`src/rtl/judge_vote_ctrl.sv`:
```
// Three-judge vote collector: synchronizes and debounces the judge keys, gathers
// sticky votes over a bounded window, then reports the majority result and keeps tallies.
module judge_vote_ctrl #(
  parameter int unsigned DEBOUNCE_CYCLES = 4,
  parameter int unsigned WINDOW_CYCLES   = 16
) (
  input  logic       clk,
  input  logic       rst,
  input  logic       start,
  input  logic       key_a,
  input  logic       key_b,
  input  logic       key_c,
  input  logic       F,
  output logic       A,
  output logic       B,
  output logic       C,
  output logic       vote_valid,
  output logic       busy,
  output logic [3:0] pass_cnt,
  output logic [3:0] fail_cnt
);

  localparam logic [7:0]  DebLimit = 8'(DEBOUNCE_CYCLES);
  localparam logic [15:0] WinInit  = 16'(WINDOW_CYCLES - 1);

  typedef enum logic [1:0] {StIdle, StCollect, StLock, StReport} state_e;

  state_e          state_q, state_d;
  logic [2:0]      sync1_q, sync1_d;
  logic [2:0]      sync2_q, sync2_d;
  logic [2:0]      lvl_q, lvl_d;
  logic [2:0][7:0] deb_cnt_q, deb_cnt_d;
  logic [15:0]     win_q, win_d;
  logic [2:0]      votes_q, votes_d;
  logic            valid_q, valid_d;
  logic            busy_q, busy_d;
  logic [3:0]      pass_q, pass_d;
  logic [3:0]      fail_q, fail_d;
  logic [2:0]      rise;

  always_comb begin
    sync1_d   = {key_c, key_b, key_a};
    sync2_d   = sync1_q;
    lvl_d     = lvl_q;
    deb_cnt_d = '0;
    for (int i = 0; i < 3; i++) begin
      if (sync2_q[i] != lvl_q[i]) begin
        if (deb_cnt_q[i] + 8'd1 == DebLimit) begin
          lvl_d[i] = ~lvl_q[i];
        end else begin
          deb_cnt_d[i] = deb_cnt_q[i] + 8'd1;
        end
      end
    end
    // Edge taken on the flip itself, so a key held into COLLECT never produces one.
    rise = lvl_d & ~lvl_q;
  end

  always_comb begin
    state_d = state_q;
    win_d   = win_q;
    votes_d = votes_q;
    valid_d = 1'b0;
    busy_d  = busy_q;
    pass_d  = pass_q;
    fail_d  = fail_q;
    unique case (state_q)
      StIdle: begin
        if (start) begin
          state_d = StCollect;
          votes_d = '0;
          win_d   = WinInit;
          busy_d  = 1'b1;
        end
      end
      StCollect: begin
        // A key edge on the expiry cycle still lands in the vote.
        votes_d = votes_q | rise;
        if (win_q == 16'd0 || &votes_q) begin
          state_d = StLock;
          valid_d = 1'b1;
        end else begin
          win_d = win_q - 16'd1;
        end
      end
      StLock: begin
        state_d = StReport;
        if (F) begin
          if (pass_q != 4'hf) pass_d = pass_q + 4'd1;
        end else begin
          if (fail_q != 4'hf) fail_d = fail_q + 4'd1;
        end
      end
      StReport: begin
        state_d = StIdle;
        busy_d  = 1'b0;
      end
      default: state_d = StIdle;
    endcase
  end

  always_ff @(posedge clk or posedge rst) begin
    if (rst) begin
      state_q   <= StIdle;
      sync1_q   <= '0;
      sync2_q   <= '0;
      lvl_q     <= '0;
      deb_cnt_q <= '0;
      win_q     <= '0;
      votes_q   <= '0;
      valid_q   <= 1'b0;
      busy_q    <= 1'b0;
      pass_q    <= '0;
      fail_q    <= '0;
    end else begin
      state_q   <= state_d;
      sync1_q   <= sync1_d;
      sync2_q   <= sync2_d;
      lvl_q     <= lvl_d;
      deb_cnt_q <= deb_cnt_d;
      win_q     <= win_d;
      votes_q   <= votes_d;
      valid_q   <= valid_d;
      busy_q    <= busy_d;
      pass_q    <= pass_d;
      fail_q    <= fail_d;
    end
  end

  assign A          = votes_q[0];
  assign B          = votes_q[1];
  assign C          = votes_q[2];
  assign vote_valid = valid_q;
  assign busy       = busy_q;
  assign pass_cnt   = pass_q;
  assign fail_cnt   = fail_q;

endmodule

```
`config.mk`:
```
export PLATFORM = ihp-sg13g2
export DESIGN_NAME = judge_vote_ctrl
export DESIGN_NICKNAME = d
export VERILOG_FILES = /design/src/rtl/judge_vote_ctrl.sv
export SDC_FILE = /design/constraint.sdc
export NUM_CORES = 1
export LEC_CHECK = 0
export BUFFER_PORTS_ARGS = -buffer_cell sg13g2_buf_2
export CAP_MARGIN = 30
export CORE_UTILIZATION = 53
export CTS_CLUSTER_SIZE = 5
export DETAILED_ROUTE_END_ITERATION = 8
export PLACE_DENSITY = 0.8
export SLEW_MARGIN = 20
export SYNTH_ARGS = -nofsm -noshare
export SYNTH_HDL_FRONTEND = slang
export SYNTH_SLANG_ARGS = --single-unit
```
`constraint.sdc`:
```
create_clock -name clk -period 1.4 [get_ports clk]
set_input_delay 0.07 -clock clk [delete_from_list [all_inputs] [get_ports clk]]
set_output_delay 0.07 -clock clk [all_outputs]
set_load 0.01 [all_outputs]
```
* Yosys cells after proc, flatten, opt, wreduce, memory -nomap -nowiden
Index checks and enable logic that the tools add are counted.
** Word-level totals
- Bits in registers :: 64
- Input bits :: 7
- Output and inout bits :: 13
- Word-level logic and storage cells :: 76
** Cells by class
- Reductions and logical operators :: 12
- Eq/ne operators :: 14
- Bitwise operators :: 7
- Add/subtract/negate cells :: 6
- Multiplexer cells :: 24
** Operator list (count)
- 2-to-1 mux 8 bit :: 6
- 2-to-1 mux 16 bit :: 2
- one-hot mux 16 bit (2 select lines) :: 1
- adder 8 x 1 -> 8 bit, second input constant :: 3
- equality test 8 x 3 -> 1 bit, second input constant :: 3
- logical NOT 16 bit :: 1
- subtractor 16 x 1 -> 16 bit, second input constant :: 1
- AND reduction 3 bit :: 4
- 2-to-1 mux 1 bit :: 9
- adder 4 x 1 -> 4 bit, second input constant :: 2
- inequality test 4 bit, second input constant :: 2
- one-hot mux 2 bit (4 select lines) :: 1
- inequality test 2 bit, second input constant :: 3
- one-hot mux 3 bit (2 select lines) :: 1
- AND reduction 2 bit :: 3
- equality test 2 bit, second input constant :: 2
- 2-to-1 mux 2 bit :: 2
- inverter 1 bit :: 4
- nonzero test 2 bit :: 2
- bitwise AND 3 bit :: 1
- 2-to-1 mux 3 bit :: 1
- inequality test 1 bit :: 3
- inverter 3 bit :: 1
- OR 3 bit :: 1
- 4 further kinds :: 4

* Longest topological paths before layout
Gate-level depths: netlist (run 1).
- Depth in word-level cells :: 7
- Mapped depth :: 7
- Depth with buffers taken out :: 5

* Worst setup path after synthesis (run 1)
No wires, ideal clock.
- Path kind :: register to register
- Start point :: register win_q[0]
- End point :: register win_q[10]
- Period minus slack after synthesis :: 1.112 ns
- Path slack :: 0.288 ns
- Data required time :: 1.281 ns
- Cell stages (with the launch flop) :: 7
- Setup time :: 0.119 ns
- Data arrival time :: 0.993 ns
- Path buffers :: 1
- Cell sequence :: dfrbpq_1 -> nor4_2 -> nand3b_1 -> buf_2 -> or3_2 -> mux2_1 -> a21o_1
** Between the ends
- Longest elaborated chain between the ends :: 4
- Elaborated cells on any way between the ends :: 7
- Classes of those cells :: 1 x add/sub; 1 x eq/ne; 2 x mux; 3 x reduce/logical
** RTL lines
- start: declaration :: RTL line 33 : logic [15:0] win_q, win_d;
- start signal: assignment :: RTL line 121 : win_q <= win_d;
- parallel branches: the longest is 4 deep, another holds subtractor 16 x 1 -> 16 bit
Several ways; the timed one is not identified. The select of a mux whose other input is x is not followed.
A chain may end at the register's enable or synchronous reset.

* Worst setup path in the final report (run 1)
- Start point :: register win_q[8]
- End point :: register win_q[4]
** Between the ends
- Longest elaborated chain between the ends :: 4
** RTL lines
- logical NOT 16 bit :: RTL line 79 : if (win_q == 16'd0 || &votes_q) begin
- logical OR 1 bit :: RTL line 79
- inequality test 2 bit (no line)
- AND reduction 3 bit (no line)
Every way passes these cells.

==> flow_summary.yaml, run 1 <==
worst_setup_path:
  crit_path_max_fanout: 6
  cp.required_ns: 1.61
  critPathKind: "flop to flop"
  worstPathArrival_ns: 1.46
  r2r_cells: 6
  end_kind: "flop"
  reg2reg_to: "win_q[4]$_DFFE_PP0P_"
  critPathLaunchType: "flop"
  timing.rr.start: "win_q[8]$_DFFE_PP0P_"
  r2r_slack_ns: 0.15
  crit_path_start: "win_q[8]$_DFFE_PP0P_"
grt:
  grt.overflow.total: 0
  grt_usage_pct: 6.23
  grt_pass1_wl_um: 12700
  grt_max_degree: 17
  antenna_found_initial: 0
  grt_pass1_vias: 2211
finish:
  fin_nets: 341
  drive_gt1_share_pct: 15.1
  fillers: 497
  areaGrowthSynthToFinish_pct: 13.2
  diodes: 0
logic_synthesis:
  yosysMostFrequentCell: "dfrbpq_1"
  synth-seq-cells: 64
  seq_area_frac_synth_pct: 58.7
  ys_warn_count: 1
  synth_nets: 286
  synth_area_leaders: "dfrbpq_1, nor2_1, xnor2_1"
  synth_cell_types: 34
  yosys.area.top_type: "dfrbpq_1"
  synth_top_area_share_pct: 58.7
  synth_cells: 279
  syn-cell-area_mm2: 0.00535
  netlist_top_cells_count: "dfrbpq_1, nor2_1, inv_1, nor3_1, nand2_1"
  ys.flop_type: "dfrbpq_1"
  syn_avg_cell_area_um2: 19.2
clock_tree:
  insertion_delay_ns: 0.33
  cts_buffer_depth: 2
  cts_made_buffers: 17
  clkSinkCount: 64
  ctsRootBufferMaster: "buf_4"
  cts_tree: "done"
  h-tree-depth: 4
  cts_setup_buffers: 0
  path_clk_slew_ns: 0.03
placed_design:
  dp_slack_ns: 0.155
  port_buffers: 19
  gp_congestion: 0.490
  post-dp-hpwl_um: 5410
min_path:
  worst_hold_path_type: "input port to async pin"
sta:
  finalCritPeriodShare_pct: 89.1
  hold-worst-slack_ns: 0.0326
  rsz0062_at_grt: "no"
  period_needed_ns: 1.25
  drv_fanout: 1
  relSlewSlack_pct: 87.3
  max_freq_mhz: 801
  fin_skew_ns: 0.00276
  hold_viol_final: 0
  drv_slew: 0
  setup_tns_ns: 0
  worstMarginPinSlew_ns: 0.319
  finalSetupViolCount: 0
  fin_ws_ns: 0.152
route:
  postRouteAntennaNets: 0
  drt_iter0_markers: 159
  wl_um: 7420
  drc: 0
  wl_per_cell_um: 22.3
  via_count: 2117
  vias_per_cell: 6.38
  dr.pass1.iters: 4
power_and_ir_drop:
  cellLeakagePower_nw: 270
  p_per_area_mw_per_mm2: 938
  ir_drop_mv: 6.45
  power_w: 0.00568
floorplanning:
  rows: 26
  io_pins: 20
  die_x_um: 135
  dieArea_mm2: 0.0183
  die_y_um: 135
  start_util_pct: 54.5
  nWellTaps: 0
  core-area_mm2: 0.00981
run_status:
  violations: "fanout limit"
  status: "finished, violations left"
run:
  maxCapViolCount: 0
-- power breakdown --
part / switching, W / internal, W
registers: 0.000270 / 0.00307
logic: 0.000528 / 0.000479
clock network: 0.000472 / 0.000859
-- repair_timing --
item / 4_1_cts / 5_1_grt
endpoints found under the hold margin: 6 / 0
endpoints found under the setup margin: 0 / 1
resized for setup: 0 / 1
hold buffers: 5 / 0
-- cell type report --
class	instances	area (um2)	area share (%)
Clock buffer	17	392	6.47
Inverter	16	87.1	1.44
Multi-Input combinational cell	194	2050	33.9
Sequential cell	64	3140	51.8
Timing Repair Buffer	41	385	6.35
-- critical path, stage by stage, from the launching register on --
cell	delay, ns
dfrbpq_1	0.22
nor4_2	0.18
and4_1	0.23
a21oi_2	0.13
buf_1	0.16
nor2_2	0.10
a21o_1	0.12
-- sequential cells by signal, indices dropped and copies added, names as in the netlist --
name        flops
sync2_q         3
busy            1
vote_valid      1
pass_cnt        4
state_q         2
fail_cnt        4
lvl_q           3
votes_q         3
sync1_q         3
deb_cnt_q      24
win_q          16
-- cells by family after synthesis --
group	count (synthesis)	share of synthesized area, %
buffers and inverters	21	2.99
flip-flops	64	58.7
XOR/XNOR	25	6.79
AO/OA/AOI/OAI	43	8.52
AND/OR/NAND/NOR	117	20.0
multiplexers	9	3.09
-- routing by layer --
layer | part of all wire (%) | wire, um | vias to the layer above | track usage (%)
Metal3 | 42 | 3110 | 39 | 9.53
Metal1 | - | - | 1124 | -
Metal5 | 0 | 0 | - | 0
Metal2 | 56 | 4140 | 954 | 16.1
Metal4 | 2.2 | 163 | 0 | 0.0259
-- stage by stage --
stage          cell area (um2)  instances  utilization [%]
2_1_floorplan             5350        279                -
6_report                  6050        332             61.7
4_1_cts                   6050        332             61.6
3_5_place_dp              5580        310             56.8
5_1_grt                   6050        332             61.7
3_3_place_gp              5580        310             56.8
-- how the worst max path moves through the flow --
stage,to,slack [ns]
after floorplan,busy$_DFFE_PP0P_,0.001
after global placement,win_q[4]$_DFFE_PP0P_,0.20
after detailed placement,win_q[4]$_DFFE_PP0P_,0.15
after CTS,win_q[4]$_DFFE_PP0P_,0.14
after global routing,win_q[4]$_DFFE_PP0P_,0.05
final,win_q[4]$_DFFE_PP0P_,0.15
-- placed cells by master, fill, tap and decap left out, types with 3 or more instances in the layout --
master,netlist,final
xnor2_1,13,13
nor2b_1,6,6
nand2_1,14,14
buf_2,2,23
buf_8,2,16
or2_1,3,3
nor3_1,16,16
nand2b_1,6,6
nand3_1,10,10
nor4_1,6,6
dlygate4sd3_1,0,5
and2_1,6,6
nor2_1,34,33
a21oi_1,10,10
a22oi_1,7,7
and4_1,3,3
dfrbpq_1,64,64
mux2_1,8,8
a21o_1,10,10
inv_1,16,16
xor2_1,12,12
o21ai_1,13,13
buf_1,1,13
Note: power is estimated with default switching activity, not from simulation.
==> inputs of run 2 (changes only) <==
CAP_MARGIN = default   (was 30)
HOLD_SLACK_MARGIN = 0.1   (was default)
==> run 2 against run 1 <==
Effect of this change: clock skew is essentially flat; first-iteration DRC count increased by 13%; via count increased by 0.66%; sequential cell count stayed put; global-route usage is essentially flat; the flow still finishes with violations (fanout limit); non-clock buffer count rose by 1; critical endpoint unchanged; combinational power barely moved; utilization is 0.17 points higher; critical path type unchanged; sequential share of layout area is 0.14 points lower.
==> flow_summary.yaml, run 2 (synthesized netlist as in run 1, its figures left out) <==
worst_setup_path:
  crit_path_max_fanout: 6
  critPathKind: "flop to flop"
  end_kind: "flop"
  critPathLaunchType: "flop"
  cp.required_ns: 1.61
  worstPathArrival_ns: 1.46
  r2r_slack_ns: 0.15
sta:
  finalCritPeriodShare_pct: 89.1
  drv_fanout: 1
  rsz0062_at_grt: "no"
  drv_slew: 0
  fin_skew_ns: 0.00252
  period_needed_ns: 1.25
  finalSetupViolCount: 0
  worstMarginPinSlew_ns: 0.315
  setup_tns_ns: 0
  relSlewSlack_pct: 87.4
  hold_viol_final: 0
  max_freq_mhz: 801
  hold-worst-slack_ns: 0.190
route:
  wl_per_cell_um: 22.3
  wl_metal3_um: 3100
  drc: 0
  via_count: 2131
  wl_metal2_um: 4100
  postRouteAntennaNets: 0
  dr.pass1.iters: 4
  vias_per_cell: 6.40
  wl_metal4_um: 221
  wl_um: 7420
  drt_iter0_markers: 179
finish:
  areaGrowthSynthToFinish_pct: 13.5
  fin_nets: 342
  finalInstanceArea_mm2: 0.00607
  largest_register_ffs: 24
  fillers: 496
  multi_input_area_mm2: 0.00205
  reg_top3: "deb_cnt_q (24), win_q (16)"
  drive_gt1_share_pct: 15.0
  final_cell_mix: "dfrbpq_1, nor2_1, buf_2"
  diodes: 0
  regMostFlops: "deb_cnt_q"
  seqCellArea_mm2: 0.00314
  final_common_cell: "dfrbpq_1"
clock_tree:
  cts_setup_buffers: 0
  path_clk_slew_ns: 0.03
  ctsRootBufferMaster: "buf_4"
  cts_made_buffers: 17
  insertion_delay_ns: 0.33
  cts_buffer_depth: 2
  clkSinkCount: 64
  cts_tree: "done"
  h-tree-depth: 4
power_and_ir_drop:
  clockPowerShare_pct: 23.4
  power_switching_w: 0.00127
  ir_drop_mv: 6.44
  power_report.internal_total_w: 0.00441
  combPwrFrac_pct: 17.8
  p_per_area_mw_per_mm2: 936
  p_seq_share_pct: 58.8
  cellLeakagePower_nw: 270
  swShare_pct: 22.3
floorplanning:
  die_y_um: 135
  nWellTaps: 0
  start_util_pct: 54.5
  rows: 26
  core-area_mm2: 0.00981
  dieArea_mm2: 0.0183
  io_pins: 20
  die_x_um: 135
placed_design:
  gp_congestion: 0.490
  post-dp-hpwl_um: 5410
  port_buffers: 19
  placed_area_mm2: 0.00558
run_status:
  violations: "fanout limit"
  status: "finished, violations left"
grt:
  metal3_usage_pct: 9.55
  grt.overflow.total: 0
  gr-max-usage-layer: "Metal2"
  metal2_usage_pct: 16.2
  grt.metal4_usage_pct: 0.0259
  grt_usage_pct: 6.26
  grt_pass1_vias: 2219
  antenna_found_initial: 0
  grt_max_degree: 17
  grt_pass1_wl_um: 12800
min_path:
  worst_hold_path_type: "flop to flop"
run:
  maxCapViolCount: 0
==> run 2: layer usage <==
metal / share of wire [%] / up-vias
Metal1: - / 1126
Metal2: 55 / 952
Metal3: 42 / 53
Metal4: 3.0 / 0
Metal5: 0 / -
==> run 2: critical path: stages, from the launching register on <==
cell and delay, ns:
dfrbpq_1 0.22, nor4_2 0.18, and4_1 0.23, a21oi_2 0.13
buf_1 0.16, nor2_2 0.10, a21o_1 0.12
==> run 2: final timing paths <==
| check | startpoint | to | depth (start not counted) |
|---|---|---|---|
| setup / recovery | win_q[8]$_DFFE_PP0P_ | win_q[4]$_DFFE_PP0P_ | 6 |
| hold / removal | sync1_q[2]$_DFF_PP0_ | sync2_q[2]$_DFF_PP0_ | 0 |
| setup reg to reg | win_q[8]$_DFFE_PP0P_ | win_q[4]$_DFFE_PP0P_ | 6 |
| hold reg to reg | sync1_q[2]$_DFF_PP0_ | sync2_q[2]$_DFF_PP0_ | 0 |
| max in group asynchronous | rst | deb_cnt_q[0]$_DFF_PP0_ | 5 |
| min in group asynchronous | rst | fail_cnt[0]$_DFFE_PP0P_ | 3 |
==> run 2: final cells by class <==
type | count | share of cell area (%)
Sequential cell | 64 | 51.7
Multi-Input combinational cell | 194 | 33.8
Timing Repair Buffer | 42 | 6.61
Clock buffer | 17 | 6.46
Inverter | 16 | 1.43
==> run 2: through the flow <==
stage                     instances  total power (W)  setup slack, ns  util, %
after floorplan                 279          0.00409          0.00122        -
after global placement          310          0.00430            0.205     56.8
after detailed placement        310          0.00435            0.155     56.8
after CTS                       333          0.00570            0.138     61.8
after global routing            333          0.00596           0.0450     61.9
final                           333          0.00568            0.152     61.9
==> run 2: power by group through the flow <==
stage               logic (W)  clock network [W]  registers (W)
CTS                   0.00101            0.00135        0.00334
floorplan            0.000783                  0        0.00331
detailed placement   0.000990                  0        0.00336
finish                0.00101            0.00133        0.00334
global placement     0.000960                  0        0.00334
global route          0.00114            0.00144        0.00339
==> run 2: timing repair <==
item	4_1_cts	5_1_grt
resized for setup	0	1
hold buffers	6	0
setup endpoints to repair	0	1
hold endpoints to repair	15	0
==> inputs of run 3 (changes only) <==
CAP_MARGIN = 20   (was default)
SETUP_SLACK_MARGIN = 0.4   (was default)
==> run 3 against run 2 <==
Effect of this change: the run still ends with fanout limit unresolved; die area did not move; wire length grew 31%; non-clock buffer count rose by 41; first-iteration DRC count up 45%; sequential power about the same; utilization grew 6.6 points; clock power up 12%; sequential share of layout area down 4.5 points; global-route usage increased by 1.1 points; clock skew rose by 0.00088 ns; worst setup slack improved by 0.057 ns; cell area up 11%; critical endpoint is now win_q[9]$_DFFE_PP0P_; largest cell class unchanged; largest power group unchanged.
==> flow_summary.yaml, run 3 (synthesized netlist as in run 1, its figures left out) <==
floorplanning:
  start_util_pct: 54.5
  dieArea_mm2: 0.0183
  die_x_um: 135
  core-area_mm2: 0.00981
  io_pins: 20
  rows: 26
  nWellTaps: 0
  die_y_um: 135
worst_setup_path:
  critPathSlowestCell: "and4_2"
  r2r_slack_ns: 0.21
  timing.rr.start: "win_q[11]$_DFFE_PP0P_"
  path_cells: "nor2_1, and4_2, a21oi_2, buf_2, o21ai_1, mux2_1"
  slowest_delay_ns: 0.25
  worstPathArrival_ns: 1.40
  crit_buf_inv: 1
  critPathKind: "flop to flop"
  crit_path_max_fanout: 4
  end_kind: "flop"
  r2r_cells: 6
  reg2reg_to: "win_q[9]$_DFFE_PP0P_"
  critPathLaunchType: "flop"
  cp_top_family: "simple AND/OR/NAND/NOR gates"
  cp.required_ns: 1.61
clock_tree:
  cts_tree: "done"
  cts_buffer_depth: 2
  ctsRootBufferMaster: "buf_4"
  h-tree-depth: 4
  clkSinkCount: 64
  insertion_delay_ns: 0.33
  cts_made_buffers: 17
  path_clk_slew_ns: 0.03
finish:
  fin_nets: 383
  final_cell_mix: "buf_1, dfrbpq_1, nor2_1"
  regMostFlops: "deb_cnt_q"
  diodes: 0
  areaGrowthSynthToFinish_pct: 25.7
  fillers: 404
  final_common_cell: "buf_1"
  reg_top3: "deb_cnt_q (24), win_q (16)"
  largest_register_ffs: 24
  finalInstanceArea_mm2: 0.00672
  drive_gt1_share_pct: 26.3
min_path:
  min-delay-start: "sync1_q[0]$_DFF_PP0_"
  worst_hold_path_type: "flop to flop"
  hold-path-endpoint: "sync2_q[0]$_DFF_PP0_"
  hold_depth: 0
placed_design:
  placed_area_mm2: 0.00562
  post-dp-hpwl_um: 5620
  gp_congestion: 0.496
  port_buffers: 19
  dp_slack_ns: 0.186
sta:
  fin_ws_ns: 0.209
  fin_skew_ns: 0.00340
  drv_slew: 0
  finalSetupViolCount: 0
  worstMarginPinSlew_ns: 0.349
  finalCritPeriodShare_pct: 85.1
  setup_tns_ns: 0
  hold_viol_final: 0
  drv_fanout: 1
  relSlewSlack_pct: 86.1
  max_freq_mhz: 840
  period_needed_ns: 1.19
  rsz0062_at_grt: "yes"
power_and_ir_drop:
  p_per_area_mw_per_mm2: 938
  cellLeakagePower_nw: 249
  power_w: 0.00630
  ir_drop_mv: 7.79
grt:
  antenna_found_initial: 0
  grt_pass1_vias: 2348
  grt_usage_pct: 7.36
  grt_max_degree: 17
  grt_pass1_wl_um: 14900
  grt.overflow.total: 0
route:
  wl_um: 9750
  vias_per_cell: 6.27
  via_count: 2432
  drt_iter0_markers: 260
  wl_per_cell_um: 25.1
  dr.pass1.iters: 4
  drc: 0
  postRouteAntennaNets: 0
run_status:
  status: "finished, violations left"
  violations: "fanout limit"
run:
  maxCapViolCount: 0
[run 3: changes by cell type in the layout (fill, tap and decap cells not counted), sizes merged]
cell | previous run | this run
buf | 53 | 108
[run 3: metrics by stage]
stage               hold WS [ns]  cells  utilization, %
global placement           0.161    311            57.2
detailed placement         0.162    311            57.2
floorplan                  0.102    279               -
global route               0.188    388            68.5
finish                     0.194    388            68.5
CTS                        0.197    367            66.1
[run 3: power by group]
group	internal, W	total (W)	switching [W]
Sequential	0.00311	0.00337	0.000265
Clock	0.000971	0.00149	0.000519
Combinational	0.000683	0.00144	0.000755
Total	0.00476	0.00630	0.00154
[run 3: timing repair]
item / in CTS / in global routing
pin swaps: 17 / 14
endpoints found under the setup margin: 23 / 30
hold buffers: 6 / 0
endpoints found under the hold margin: 13 / 0
resized for setup: 24 / 20
setup buffers: 19 / 21
[run 3: layout make-up]
class / instances / area [um2] / share of cell area (%)
sequential: 64 / 3170 / 47.2
multi-input combinational: 194 / 2160 / 32.2
timing repair buffer: 83 / 802 / 11.9
clock buffer: 31 / 494 / 7.35
inverter: 16 / 88.9 / 1.32
[run 3: worst max path at each step]
| stage | from | endpoint | slack [ns] | cells after the start |
|---|---|---|---|---|
| final | win_q[11]$_DFFE_PP0P_ | win_q[9]$_DFFE_PP0P_ | 0.21 | 6 |
| after floorplan | win_q[1]$_DFFE_PP0P_ | win_q[10]$_DFFE_PP0P_ | 0.33 | 6 |
| after detailed placement | win_q[2]$_DFFE_PP0P_ | win_q[11]$_DFFE_PP0P_ | 0.19 | 5 |
| after global routing | win_q[5]$_DFFE_PP0P_ | win_q[9]$_DFFE_PP0P_ | 0.13 | 8 |
| after CTS | win_q[13]$_DFFE_PP0P_ | win_q[13]$_DFFE_PP0P_ | 0.29 | 6 |
| after global placement | win_q[2]$_DFFE_PP0P_ | win_q[5]$_DFFE_PP0P_ | 0.22 | 6 |
[run 3: metal layers]
metal | vias up | global-route usage, % | wire length, um
Metal5 | - | 0 | 19
Metal4 | 3 | 0.129 | 642
Metal3 | 102 | 9.88 | 3640
Metal2 | 1105 | 20.8 | 5440
Metal1 | 1222 | - | -
